**config.mk**
```make
export PLATFORM = ihp-sg13g2
export DESIGN_NAME = m3_sixsteppwmgen
export DESIGN_NICKNAME = d
export VERILOG_FILES = /design/src/rtl/m3_sixsteppwmgen.sv
export SDC_FILE = /design/constraint.sdc
export NUM_CORES = 1
export LEC_CHECK = 0
export BUFFER_PORTS_ARGS = -buffer_cell sg13g2_buf_2
export CORE_ASPECT_RATIO = 1.2
export CORE_MARGIN = 30
export CORE_UTILIZATION = 60
export DETAILED_ROUTE_END_ITERATION = 7
export GPL_ROUTABILITY_DRIVEN = 0
export PLACE_DENSITY = 0.88
export SKIP_LAST_GASP = 1
export SYNTH_ARGS = -nofsm -noshare
export SYNTH_HDL_FRONTEND = slang
export SYNTH_SLANG_ARGS = --single-unit
```
**constraint.sdc**
```tcl
create_clock -name clkI -period 4.8 [get_ports clkI]
set_input_delay 0.96 -clock clkI [delete_from_list [all_inputs] [get_ports clkI]]
set_output_delay 0.96 -clock clkI [all_outputs]
set_load 0.02 [all_outputs]
```
**src/rtl/m3_sixsteppwmgen.sv**
```systemverilog
`default_nettype none
// ============================================================================
// Module   : m3_sixsteppwmgen
// Purpose  : Six-step (trapezoidal) commutation for a 3-phase bridge.
//            A divider-free phase accumulator advances the commutation step
//            six times per electrical round. PWM is applied to the high side,
//            the low side of the active low phase is held on, and every
//            phase has dead-time interlocking between its two gates.
// Ports    : clkI          system clock
//            nRstI         asynchronous active-low reset
//            workingI      motor enable; low forces every gate off
//            invRotateI    0 = forward step order, 1 = reverse
//            dstRoundLenI  clocks per electrical revolution (clamped low)
//            powerLevelI   high-side duty, latched at PWM period start
//            gAhO..gClO    registered high/low gate drives, phases A/B/C
//            stepIdxO      current commutation step 0..5
//            roundDoneO    one-clock pulse when the step wraps
// Revision : 1.0  initial release
// ============================================================================
module m3_sixsteppwmgen #(
  parameter int PWM_BITS  = 8,
  parameter int DEAD_CYC  = 4,
  parameter int MIN_ROUND = 6
) (
  input  logic                clkI,
  input  logic                nRstI,
  input  logic                workingI,
  input  logic                invRotateI,
  input  logic [31:0]         dstRoundLenI,
  input  logic [PWM_BITS-1:0] powerLevelI,
  output logic                gAhO,
  output logic                gAlO,
  output logic                gBhO,
  output logic                gBlO,
  output logic                gChO,
  output logic                gClO,
  output logic [2:0]          stepIdxO,
  output logic                roundDoneO
);

  localparam logic [3:0]  c_DEAD    = 4'(DEAD_CYC);
  localparam logic [31:0] c_MINLEN  = 32'(MIN_ROUND);
  localparam logic [2:0]  c_LASTSTP = 3'd5;

  logic [34:0]         r_acc;
  logic [2:0]          r_step;
  logic                r_roundDone;
  logic [PWM_BITS-1:0] r_pwmCnt;
  logic [PWM_BITS-1:0] r_powLat;
  logic [2:0]          r_gH;
  logic [2:0]          r_gL;

  logic [31:0] w_roundLen;
  logic [34:0] w_accInc;
  logic [34:0] w_roundLen35;
  logic        w_advance;
  logic [2:0]  w_nextStep;
  logic        w_wrap;
  logic        w_hiOn;
  logic [2:0]  w_hiMask;
  logic [2:0]  w_loMask;
  logic [2:0]  w_reqH;
  logic [2:0]  w_reqL;

  // Six accumulator units per clock against one round length means one
  // step per roundLen/6 clocks on average, with no divider and no drift.
  assign w_roundLen   = (dstRoundLenI < c_MINLEN) ? c_MINLEN : dstRoundLenI;
  assign w_roundLen35 = {3'b000, w_roundLen};
  assign w_accInc     = r_acc + 35'd6;
  assign w_advance    = (w_accInc >= w_roundLen35);

  always_comb begin
    w_nextStep = r_step;
    if (invRotateI) begin
      w_nextStep = (r_step == 3'd0) ? c_LASTSTP : r_step - 3'd1;
    end else begin
      w_nextStep = (r_step == c_LASTSTP) ? 3'd0 : r_step + 3'd1;
    end
  end

  // The wrap target is the first step of a new round in the current direction.
  assign w_wrap = invRotateI ? (w_nextStep == c_LASTSTP) : (w_nextStep == 3'd0);

  always_ff @(posedge clkI or negedge nRstI) begin
    if (!nRstI) begin
      r_acc       <= '0;
      r_step      <= '0;
      r_roundDone <= 1'b0;
      r_pwmCnt    <= '0;
    end else if (!workingI) begin
      r_acc       <= '0;
      r_step      <= '0;
      r_roundDone <= 1'b0;
      r_pwmCnt    <= '0;
    end else begin
      r_pwmCnt <= r_pwmCnt + PWM_BITS'(1);
      if (w_advance) begin
        r_acc       <= w_accInc - w_roundLen35;
        r_step      <= w_nextStep;
        r_roundDone <= w_wrap;
      end else begin
        r_acc       <= w_accInc;
        r_roundDone <= 1'b0;
      end
    end
  end

  // Duty only changes at the start of a PWM period so no period is truncated.
  always_ff @(posedge clkI or negedge nRstI) begin
    if (!nRstI) begin
      r_powLat <= '0;
    end else if (r_pwmCnt == '0) begin
      r_powLat <= powerLevelI;
    end
  end

  assign w_hiOn = (r_pwmCnt < r_powLat);

  // Phase bit order: [0] = A, [1] = B, [2] = C.
  always_comb begin
    w_hiMask = 3'b000;
    w_loMask = 3'b000;
    case (r_step)
      3'd0:    begin w_hiMask = 3'b001; w_loMask = 3'b010; end
      3'd1:    begin w_hiMask = 3'b001; w_loMask = 3'b100; end
      3'd2:    begin w_hiMask = 3'b010; w_loMask = 3'b100; end
      3'd3:    begin w_hiMask = 3'b010; w_loMask = 3'b001; end
      3'd4:    begin w_hiMask = 3'b100; w_loMask = 3'b001; end
      3'd5:    begin w_hiMask = 3'b100; w_loMask = 3'b010; end
      default: begin w_hiMask = 3'b000; w_loMask = 3'b000; end
    endcase
  end

  assign w_reqH = w_hiOn ? w_hiMask : 3'b000;
  assign w_reqL = w_loMask;

  // A gate may only turn on once its complement has been off for DEAD_CYC
  // clocks. Requests of one phase are mutually exclusive, and a gate that was
  // on last clock holds its complement's counter at zero, so the two gates of
  // a phase can never be on together.
  for (genvar p = 0; p < 3; p++) begin : g_phase
    logic [3:0] r_offH;
    logic [3:0] r_offL;

    always_ff @(posedge clkI or negedge nRstI) begin
      if (!nRstI) begin
        r_gH[p] <= 1'b0;
        r_gL[p] <= 1'b0;
        r_offH  <= c_DEAD;
        r_offL  <= c_DEAD;
      end else begin
        r_gH[p] <= w_reqH[p] & (r_offL == c_DEAD) & workingI;
        r_gL[p] <= w_reqL[p] & (r_offH == c_DEAD) & workingI;
        r_offH  <= r_gH[p] ? 4'd0 : ((r_offH == c_DEAD) ? r_offH : r_offH + 4'd1);
        r_offL  <= r_gL[p] ? 4'd0 : ((r_offL == c_DEAD) ? r_offL : r_offL + 4'd1);
      end
    end
  end

  assign gAhO       = r_gH[0];
  assign gAlO       = r_gL[0];
  assign gBhO       = r_gH[1];
  assign gBlO       = r_gL[1];
  assign gChO       = r_gH[2];
  assign gClO       = r_gL[2];
  assign stepIdxO   = r_step;
  assign roundDoneO = r_roundDone;

endmodule
`default_nettype wire

```
Word level (Yosys, flattened, before mapping)
Cells that the tools add are included.

word-level totals
  bits in registers = 85
  bits of input ports = 44
  output and inout port bits = 10
  word-level logic and storage cells = 98

cells by class
  add/subtract/negate cells = 11
  magnitude comparators = 3
  equality and inequality tests = 19
  mux-type cells = 27
  bitwise operators = 12
  reductions and logical operators = 9

operators by type and width
  cell                     number
  $mux W35                 2
  $mux W4                  12
  $add A35 B3 Y35 const B  1
  $ge A35 B32 Y1           1
  $sub A35 B32 Y35         1
  $lt A32 B3 Y1 const B    1
  $mux W32                 1
  $add A4 B1 Y4 const B    6
  $eq A4 B3 Y1 const B     6
  $mux W3                  6
  $pmux W3 S3              2
  $and A1 B1 Y1            12
  $ne A2 B2 Y1 const B     6
  $reduce_or A2 Y1         6
  $eq A3 B3 Y1 const B     3
  $add A8 B1 Y8 const B    1
  $logic_not A8 Y1         1
  $lt A8 B8 Y1             1
  $mux W8                  1
  $eq A3 B2 Y1 const B     2
  $logic_not A3 Y1         2
  $add A3 B1 Y3 const B    1
  $eq A3 B1 Y1 const B     1
  $mux W1                  3
  2 further kinds          2

Logic depth before layout (Yosys ltp)
Gate-level depths: netlist of run 1.

  depth in word-level cells = 7
  mapped depth = 25
  mapped depth without buffers = 17

Worst setup path after synthesis of run 1
No wires, ideal clock.

  path kind = input -> register
  from = in dstRoundLenI[27]
  to = reg r_acc[30]
  library setup time = 0.125 ns
  data arrival time = 3.179 ns
  data required time = 4.675 ns
  setup slack = 1.496 ns
  stages on the path = 19
  path buffers = 2
  path through = buf_1 > nor4_1 > nand4_1 > or3_1 > a21oi_1 > a221oi_1 > nor3_1 > o21ai_1 > a21o_2 > buf_8 > nand4_1 > nand4_1 > nand2_2 > o21ai_1 > a21oi_1 > o21ai_1 > xnor2_1 > or3_1 > a21oi_1

between the ends
  longest elaborated chain between the ends = 5
  elaborated cells between the ends (all ways) = 6
  those cells by class = 1 x add/sub; 2 x order compare; 3 x mux

RTL lines
  item                                                       RTL line  RTL
  start: declaration                                         29        input logic [31:0] dstRoundLenI,
  $lt A32 B3 Y1                                              67        assign w_roundLen = (dstRoundLenI < c_MINLEN) ? c_MINLEN : dstRoundLenI;
  $mux W32 *                                                 67
  $sub A35 B32 Y35 / $ge A35 B32 Y1 (equally long branches)  98, 70
  $mux W35 *                                                 97        if (w_advance) begin
  $mux W35 *                                                 90        end else if (!workingI) begin
  end signal: assignment                                     98        r_acc <= w_accInc - w_roundLen35;
  end signal: assignment                                     102       r_acc <= w_accInc;
  end: declaration                                           45        logic [34:0] r_acc;

Every way passes the cells marked *; elsewhere a longest branch is shown, timed or not.
A chain may end at the register's enable or synchronous reset.

Final worst setup path of run 1
  from = reg r_acc[14]
  to = reg r_acc[12]

between the ends
  longest elaborated chain between the ends = 4

RTL lines
  item             RTL line  RTL
  $add A35 B3 Y35  69        assign w_accInc = r_acc + 35'd6;
  $ge A35 B32 Y1   70        assign w_advance = (w_accInc >= w_roundLen35);
  $mux W35         97
  $mux W35         90

No other way between the ends.

==> flow_summary.toml, run 1 <==
[timing]
max_slew_violation_count = 0
max_clock_freq_mhz = 261
grt_setup_unrepaired = "false"
period_minus_slack_ns = 3.84
clock-skew-final_ns = 0.00632
final_setup_tns_ns = 0
report.final.hold_viol_count = 0
post-route-period-util_pct = 79.9
drv_fanout = 1
timing.slew.headroom_pct = 79.8
worst_pin_slew_ns = 0.507
setup-violations-final = 0

[global_routing]
grtUsageTotal_pct = 8.33
grt_antenna_before_repair = 0
number_of_global_route_vias_before_repair = 7236
grt_pass1_wl_um = 45800
grt_remaining_overflow = 0
largest_net_degree_at_the_start_of_global_routing = 17

[final_layout]
drive_above_1_share_pct = 8.06
design_area_um2 = 15100
antennaDiodeCount = 0
nets = 1189
layout.area.seq_um2 = 4160
fill_cells = 1249
area_growth_pct = 4.86
area_of_the_multi_input_gates_um2 = 8810
layout.cells.most_common = "sg13g2_nor2_1"
layout_common_cells = "sg13g2_nor2_1 (167), sg13g2_xnor2_1 (92), sg13g2_dfrbpq_1 (85)"

[setup_path]
cp-start-kind = "flop"
worst-path-max-fanout = 8
setup.worst_path.end_class = "flop"
worst-endpoint-required_ns = 4.97
crit_path_category = "reg -> reg"
arrival_time_worst_endpoint_ns = 4.01

[clocking]
cts_buffers = 17
cts_setup_buffers = 0
worst_skew_pair.late_latency_ns = 0.29
clockRootBuffer = "sg13g2_buf_8"
clkSlewWorstSetupHoldPaths_ns = 0.03
ctsHoldBuffers = 0
cts_tree = "built"
clockBufferDepth = 2
post_cts_resize_count = 0
cts_sinks = 85
cts_max_level = 4

[run_status]
status = "finished, violations left"
violations = "fanout limit"

[route]
via_count = 7749
detail_route.drc_violations = 0
wirelength_um = 28300
vias_per_cell = 6.71
route.detailed.wl_per_inst_um = 24.6
first_iter_violations = 754
detail-route-antenna-nets = 0
drt_first_pass_iters = 5

[synthesis]
postSynthAreaPerCell_um2 = 13.1
synth_cell_type_count = 39
synth_cells = 1102
ys_ff_latch = 85
synth_nets = 1146
yosys_most_used_dff = "sg13g2_dfrbpq_1"
yosys_synthesis_warning_count = 1
post_synth_instance_area_um2 = 14400
seq_area_frac_synth_pct = 28.9

[power]
power.combinational.fraction_pct = 37.5
power_frac_seq_pct = 41.5
power.share.switching_pct = 32.3
cellLeakagePower_nw = 595
power_frac_clock_pct = 21.0
switchingPower_mw = 1.13
fin_total_pwr_mw = 3.50
p_per_area_nw_per_um2 = 231
ir_drop_uv = 2990
cell_internal_pwr_mw = 2.37

[floorplanning]
start_util_pct = 61.4
rows = 44
die_height_um = 230
taps = 0
die_width_um = 201
core_area_um2 = 23500
io-pin-count = 54
fp.dieArea_um2 = 46300

[placement]
port_buffers = 53
place.detailed.hpwl_um = 22100
post_dp_cell_area_um2 = 14300

[hold_path]
hold_path_class = "reg -> reg"

[flow_run]
maxCapViolations = 0
==> per-stage QoR <==
stage | worst slack [ns] | hold WS [ns] | util [%] | instances
after detailed placement | 0.880 | 0.291 | 60.9 | 1126
after floorplan | 1.50 | 0.267 | - | 1102
final | 0.964 | 0.299 | 64.4 | 1154
after global placement | 0.949 | 0.287 | 60.9 | 1126
after CTS | 1.02 | 0.299 | 64.4 | 1154
after global routing | 0.613 | 0.319 | 64.4 | 1154
==> cell families (layout without fill, tap and decap cells) <==
| group | count (synthesis) | after routing | synth area share, % |
|---|---|---|---|
| and+or+nand+nor | 478 | 478 | 29.4 |
| AOI/OAI and AO/OA | 233 | 233 | 16.7 |
| buffers and inverters | 161 | 213 | 9.94 |
| xor gates and xnor gates | 127 | 127 | 12.8 |
| DFF | 85 | 85 | 28.9 |
| muxes | 18 | 18 | 2.27 |
==> flip-flops by register name, summed over array words and instances (netlist names) <==
signal	count
g_phase.r_offL	12
gAhO	1
gBhO	1
gBlO	1
roundDoneO	1
r_pwmCnt	8
r_acc	35
stepIdxO	3
gAlO	1
gChO	1
r_powLat	8
gClO	1
g_phase.r_offH	12
==> power by group through the flow <==
stage | clock, mW | combinational (mW) | sequential (mW)
after floorplan | 0 | 1.18 | 1.38
after global placement | 0 | 1.24 | 1.45
after detailed placement | 0 | 1.28 | 1.45
after CTS | 0.745 | 1.30 | 1.45
after global routing | 0.773 | 1.46 | 1.47
final | 0.734 | 1.31 | 1.45
==> metal layers <==
metal	vias to the layer above	wire (um)	share of wire (%)	track usage, %
Metal2	3481	15700	55	23.3
Metal3	364	10800	38	11.1
Metal1	3902	-	-	-
Metal4	2	1810	6.4	0.348
Metal5	-	19	0.067	0
==> worst paths after layout <==
| kind | startpoint | endpoint | slack, ns | depth (start not counted) |
|---|---|---|---|---|
| setup / recovery | r_acc[14] | r_acc[12] | 0.96 | 17 |
| hold / removal | gAhO | g_phase[0].r_offH[1] | 0.30 | 1 |
| setup reg to reg | r_acc[14] | r_acc[12] | 0.96 | 17 |
| hold reg to reg | gAhO | g_phase[0].r_offH[1] | 0.30 | 1 |
| max in group asynchronous | nRstI | gAlO | 2.68 | 6 |
| min in group asynchronous | nRstI | r_acc[22] | 0.84 | 1 |
==> worst max-delay path, stage by stage, from the launching register on <==
cell and delay, ns:
sg13g2_dfrbpq_1 0.24, sg13g2_nand3_1 0.24, sg13g2_nor3_1 0.43, sg13g2_nand3_1 0.39
sg13g2_nor3_2 0.24, sg13g2_nand2_2 0.15, sg13g2_nor4_1 0.28, sg13g2_nand3_1 0.32
sg13g2_xnor2_1 0.19, sg13g2_and2_1 0.12, sg13g2_a21oi_1 0.09, sg13g2_nand4_1 0.14
sg13g2_and2_1 0.18, sg13g2_buf_1 0.20, sg13g2_buf_1 0.20, sg13g2_nor2_1 0.12
sg13g2_xor2_1 0.15, sg13g2_nor2_1 0.05
==> synthesized netlist by cell type (8+ instances only) <==
cell / n / area (um^2)
sg13g2_a21o_1: 20 / 254
sg13g2_a21oi_1: 77 / 699
sg13g2_a221oi_1: 28 / 406
sg13g2_a22oi_1: 23 / 250
sg13g2_and2_1: 32 / 290
sg13g2_buf_1: 40 / 290
sg13g2_buf_2: 24 / 218
sg13g2_buf_4: 22 / 319
sg13g2_buf_8: 8 / 189
sg13g2_dfrbpq_1: 85 / 4160
sg13g2_inv_1: 64 / 348
sg13g2_mux2_1: 18 / 327
sg13g2_nand2_1: 64 / 464
sg13g2_nand2b_1: 22 / 200
sg13g2_nand3_1: 41 / 372
sg13g2_nand4_1: 20 / 218
sg13g2_nor2_1: 167 / 1210
sg13g2_nor2b_1: 11 / 99.8
sg13g2_nor3_1: 42 / 381
sg13g2_nor4_1: 18 / 196
sg13g2_o21ai_1: 79 / 717
sg13g2_or2_1: 11 / 99.8
sg13g2_or3_1: 17 / 216
sg13g2_xnor2_1: 92 / 1340
sg13g2_xor2_1: 35 / 508
==> layout make-up <==
| type | instances | share of cell area [%] |
|---|---|---|
| multi-input combinational | 856 | 58.3 |
| sequential | 85 | 27.6 |
| timing repair buffer | 120 | 6.40 |
| clock buffer | 17 | 4.96 |
| inverter | 65 | 2.35 |
| clock inverter | 11 | 0.396 |
(Power assumes the default switching activity.)
==> run 2: changes to the inputs <==
Settings changed: CORE_UTILIZATION 60 to 57, PLACE_DENSITY 0.88 to 0.87.
Clock period 4.8 ns to 3.29 ns, I/O delays scaled along.
==> run 2 against run 1 <==
The flow still finishes with violations (fanout limit); total power up 51%; setup slack worse by 0.84 ns; clock power grew 47%; design area rose by 4.7%; sequential power up 45%; register-to-register slack lost 0.84 ns; largest power group unchanged.
==> flow_summary.toml, run 2 (synthesis gave the netlist of run 1 again) <==
[run_status]
status = "finished, violations left"
violations = "fanout limit"

[final_layout]
layout_common_cells = "sg13g2_nor2_1 (167), sg13g2_buf_1 (129), sg13g2_xnor2_1 (92)"
drive_above_1_share_pct = 9.50
area_growth_pct = 9.78
nets = 1267
design_area_um2 = 15800
registers.top_by_ff_count = "r_acc"
fill_cells = 1285
layout.area.seq_um2 = 4160
antennaDiodeCount = 0
area_of_the_multi_input_gates_um2 = 8860
layout_top_registers = "r_acc x35, g_phase.r_offH x12, g_phase.r_offL x12"
finish.utilization_pct = 63.0
final_non_filler_cell_total = 1232
layout.cells.most_common = "sg13g2_nor2_1"
largest_register_ff_count = 35

[timing]
setup-violations-final = 0
setup_slack_of_the_critical_path_after_layout_ns = 0.123
drv_fanout = 1
max_clock_freq_mhz = 316
timing.slew.headroom_pct = 84.4
period_minus_slack_ns = 3.17
max_slew_violation_count = 0
clock-skew-final_ns = 0.0129
worst_pin_slew_ns = 0.390
report.final.hold_viol_count = 0
worst_hold_slack_ns = 0.302
post-route-period-util_pct = 96.3

[route]
via_count = 8179
wirelength_um = 29800
first_iter_violations = 580
drt_first_pass_iters = 6
route.detailed.wl_per_inst_um = 24.1
detail-route-antenna-nets = 0
vias_per_cell = 6.64
detail_route.drc_violations = 0

[clocking]
clockRootBuffer = "sg13g2_buf_8"
worst_skew_pair.late_latency_ns = 0.30
cts_tree = "built"
cts_max_level = 4
ctsHoldBuffers = 0
clockBufferDepth = 2
clkSlewWorstSetupHoldPaths_ns = 0.03
cts_sinks = 85
cts_buffers = 17

[floorplanning]
core_area_um2 = 25100
die_width_um = 205
die_height_um = 234
taps = 0
rows = 46
io-pin-count = 54
start_util_pct = 57.4
fp.dieArea_um2 = 48000

[power]
power_frac_seq_pct = 39.7
cell_internal_pwr_mw = 3.56
power.combinational.fraction_pct = 39.7
p_per_area_nw_per_um2 = 334
cellLeakagePower_nw = 679
switchingPower_mw = 1.71
ir_drop_uv = 8700
power_frac_clock_pct = 20.6
power.share.switching_pct = 32.5

[setup_path]
worst-path-max-fanout = 6
worst-endpoint-required_ns = 3.46
worst_path_max_delay_cell = "sg13g2_a221oi_1"
max_stage_delay_ns = 0.24
path_depth = 21
timing.reg2reg.worst_path_depth = 21
setup.worst_path.end_class = "flop"
critical_path.n_buffers_inverters = 4
arrival_time_worst_endpoint_ns = 3.34
worstReg2RegStart = "r_acc[1]"
reg2reg_to = "r_acc[32]"
rrSetupSlack_ns = 0.12
crit_path_category = "reg -> reg"
cp-start-kind = "flop"
critical_path.top_delay_family = "simple AND/OR/NAND/NOR gates"
cell_by_cell_listing_of_the_critical_path = "o21ai_1, buf_1, nor4_2, buf_2, nand3_1, buf_1, or2_1, nand2_1, a21oi_1, or4_1, a21o_1, and4_1, nor3_2, a21oi_1, a221oi_1, nor4_2, buf_1, o21ai_1, a21o_1, a21oi_2, nor4_2"

[global_routing]
grtUsageTotal_pct = 8.05
number_of_global_route_vias_before_repair = 7325
grt_remaining_overflow = 0
grt_antenna_before_repair = 0
largest_net_degree_at_the_start_of_global_routing = 17
grt_pass1_wl_um = 46300

[flow_run]
maxCapViolations = 0

[placement]
place.detailed.hpwl_um = 23000
port_buffers = 53
detailedPlace.worstSlack_ns = -0.0511
dpl.cell_count = 1175
post_dp_cell_area_um2 = 14700

[hold_path]
hold_depth = 1
worstHoldEndpoint = "g_phase[0].r_offL[3]"
hold_path_class = "reg -> reg"
min_from = "gAlO"
[run 2: cell types whose count changed in the layout (fill, tap and decap cells not counted)]
cell	previous run	this run
sg13g2_buf_1	67	129
sg13g2_buf_8	1	4
sg13g2_and2_1	32	30
sg13g2_nand2_2	5	7
sg13g2_buf_4	0	5
sg13g2_and2_2	0	2
sg13g2_nor4_1	18	17
sg13g2_buf_2	53	61
sg13g2_nor3_1	42	39
sg13g2_nor4_2	5	6
sg13g2_nor3_2	3	6
sg13g2_nand2_1	64	62
[run 2: routing by layer]
metal	routed length, um	track usage, %	up-vias	share of wire [%]
Metal3	11100	10.5	424	37
Metal2	16100	22.7	3676	54
Metal4	2560	0.449	4	8.6
Metal5	17	0	-	0.057
Metal1	-	-	4075	-
[run 2: what timing repair did]
item                                    in CTS  in global routing
setup buffers                                0                 29
pin swaps                                    1                 16
gates resized for setup                      0                 11
endpoints found under the setup margin       1                 39
[run 2: how the worst max path moves through the flow]
stage                           startpoint        end  slack (ns)
final                             r_acc[1]  r_acc[32]        0.12
after global routing              r_acc[1]  r_acc[30]        -0.1
after CTS                        r_acc[10]  r_acc[31]      0.0007
after detailed placement  dstRoundLenI[12]  r_acc[31]       -0.05
after floorplan           dstRoundLenI[27]  r_acc[30]        0.29
after global placement     dstRoundLenI[4]  r_acc[32]        0.07
[run 2: metrics by stage]
stage               power [mW]  setup TNS, ns
global placement          4.03              0
global route              5.58         -0.379
floorplan                 3.74              0
detailed placement        4.10        -0.0911
CTS                       5.22              0
finish                    5.28              0
[run 2: final cells by class]
class                   instances  share of cell area (%)
multi-input cells             856                    56.0
flip-flops and latches         85                    26.3
clock inverters                11                   0.378
repair buffers                198                    10.3
inverters                      65                    2.25
clock buffers                  17                    4.74
[run 2: power groups by stage]
stage | Clock (mW) | Combinational [mW] | Sequential (mW)
finish | 1.08 | 2.10 | 2.10
global route | 1.15 | 2.30 | 2.13
CTS | 1.10 | 2.03 | 2.09
detailed placement | 0 | 2.00 | 2.10
global placement | 0 | 1.93 | 2.09
floorplan | 0 | 1.73 | 2.01
==> run 3: changes to the inputs <==
Settings changed: BUFFER_PORTS_ARGS -buffer_cell sg13g2_buf_2 to -buffer_cell sg13g2_buf_4.
==> run 3 against run 2 <==
The run still ends with fanout limit unresolved; wire length shrank 0.51%; via count grew 0.23%; global-route usage shrank 0.052 points; critical path depth grew 3; total power grew 0.16%; largest cell class unchanged.
==> flow_summary.toml, run 3 (synthesis gave the netlist of run 1 again) <==
[global_routing]
largest_net_degree_at_the_start_of_global_routing = 17
grtUsageTotal_pct = 8.00
number_of_global_route_vias_before_repair = 7422
grt_antenna_before_repair = 0
grt_util_metal3_pct = 10.4
grt_remaining_overflow = 0
gr-max-usage-layer = "Metal2"
grt_pass1_wl_um = 46400
globalRoutemetal4Util_pct = 0.275
grt.metal2_usage_pct = 22.8

[final_layout]
layout_top_registers = "r_acc x35, g_phase.r_offH x12, g_phase.r_offL x12"
antennaDiodeCount = 0
layout_common_cells = "sg13g2_nor2_1 (166), sg13g2_buf_1 (130), sg13g2_xnor2_1 (92)"
layout.cells.most_common = "sg13g2_nor2_1"
registers.top_by_ff_count = "r_acc"
finish.utilization_pct = 64.3
drive_above_1_share_pct = 9.72
area_growth_pct = 12.2
largest_register_ff_count = 35
nets = 1269

[placement]
detailedPlace.worstSlack_ns = -0.144
port_buffers = 53
place.detailed.hpwl_um = 22500

[timing]
drv_fanout = 1
period_minus_slack_ns = 3.16
post-route-period-util_pct = 96.1
timing.slew.headroom_pct = 82.3
clock-skew-final_ns = 0.0171
worst_hold_slack_ns = 0.297
max_clock_freq_mhz = 316
worst_pin_slew_ns = 0.443
setup-violations-final = 0
max_slew_violation_count = 0
report.final.hold_viol_count = 0
setup_slack_of_the_critical_path_after_layout_ns = 0.128

[flow_run]
maxCapViolations = 0

[floorplanning]
taps = 0
core_area_um2 = 25100
die_height_um = 234
start_util_pct = 57.4
fp.dieArea_um2 = 48000
rows = 46
die_width_um = 205
io-pin-count = 54

[power]
fin_total_pwr_mw = 5.29
ir_drop_uv = 4290
cellLeakagePower_nw = 655
p_per_area_nw_per_um2 = 327

[setup_path]
worstSetupStartpoint = "r_acc[1]"
arrival_time_worst_endpoint_ns = 3.32
setup.worst_path.end_class = "flop"
worst-path-max-fanout = 7
worst-endpoint-required_ns = 3.45
crit_path_category = "reg -> reg"
worstReg2RegStart = "r_acc[1]"
cp-start-kind = "flop"
rrSetupSlack_ns = 0.13

[run_status]
status = "finished, violations left"
violations = "fanout limit"

[clocking]
cts_buffers = 17
clkSlewWorstSetupHoldPaths_ns = 0.03
cts_tree = "built"
worst_skew_pair.late_latency_ns = 0.30
ctsHoldBuffers = 0
clockBufferDepth = 2
cts_max_level = 4
cts_sinks = 85
clockRootBuffer = "sg13g2_buf_8"

[hold_path]
min_from = "g_phase[2].r_offH[0]"
hold_path_class = "reg -> reg"

[route]
route.detailed.wl_per_inst_um = 24.0
wl_metal3_um = 10900
vias_per_cell = 6.64
first_iter_violations = 618
metal2Wirelength_um = 16400
via_count = 8198
wirelength_um = 29600
detail-route-antenna-nets = 0
detail_route.drc_violations = 0
drt_first_pass_iters = 4
metal4_wire_length_um = 2290
-- run 3: cell count changes in the layout (fill, tap and decap cells not counted), moves of 2 or more --
cell,before,now
sg13g2_and2_1,30,32
sg13g2_nor4_1,17,15
sg13g2_buf_2,61,8
sg13g2_and2_2,2,0
sg13g2_nor4_2,6,8
sg13g2_buf_4,5,58
-- run 3: per-stage QoR --
| step | area [um^2] | std cells | TNS (ns) |
|---|---|---|---|
| after floorplan | 14400 | 1102 | 0 |
| after global placement | 15100 | 1181 | -0.137 |
| final | 16200 | 1234 | 0 |
| after CTS | 15900 | 1211 | 0 |
| after detailed placement | 15100 | 1181 | -0.354 |
| after global routing | 16200 | 1234 | -0.990 |
-- run 3: cell type report --
type | count | area, um^2
Clock buffer | 17 | 749
Clock inverter | 11 | 59.9
Fill cell | 1306 | 8960
Inverter | 65 | 356
Multi-Input combinational cell | 856 | 8880
Sequential cell | 85 | 4160
Timing Repair Buffer | 200 | 1950
-- run 3: where the power goes --
part / switching, mW / total (mW) / internal, mW
Clock: 0.344 / 1.08 / 0.737
Sequential: 0.212 / 2.10 / 1.89
Combinational: 1.15 / 2.10 / 0.949
-- run 3: timing repair --
item	CTS	global route
pin swaps	1	14
setup endpoints to repair	1	39
resized for setup	0	10
setup buffers	2	23
-- run 3: routing by layer --
metal	up-vias	share of wire [%]
Metal3	414	37
Metal1	4062	-
Metal5	-	0.16
Metal2	3714	55
Metal4	8	7.7
-- run 3: path summary, 6_finish.rpt --
kind,end,cells past startpoint
worst max-delay path,r_acc[32],24
worst min-delay path,gClO,1
worst max register to register,r_acc[32],24
worst min register to register,gClO,1
max in group asynchronous,r_acc[20],4
min in group asynchronous,g_phase[1].r_offH[2],1
-- run 3: critical path, cell delays in order, from the launching register on --
cell             delay, ns
sg13g2_dfrbpq_1       0.23
sg13g2_o21ai_1        0.12
sg13g2_buf_8          0.10
sg13g2_buf_1          0.07
sg13g2_nor4_2         0.12
sg13g2_buf_4          0.15
sg13g2_buf_1          0.14
sg13g2_nand4_1        0.13
sg13g2_buf_4          0.12
sg13g2_buf_1          0.09
sg13g2_and2_1         0.09
sg13g2_mux2_1         0.11
sg13g2_a21oi_1        0.12
sg13g2_inv_1          0.08
sg13g2_and3_1         0.08
sg13g2_a21o_1         0.12
sg13g2_nor3_2         0.15
sg13g2_o21ai_1        0.17
sg13g2_a221oi_1       0.24
sg13g2_nor4_2         0.10
sg13g2_buf_2          0.12
sg13g2_o21ai_1        0.10
sg13g2_a21o_1         0.14
sg13g2_a21oi_2        0.06
sg13g2_nor4_2         0.08
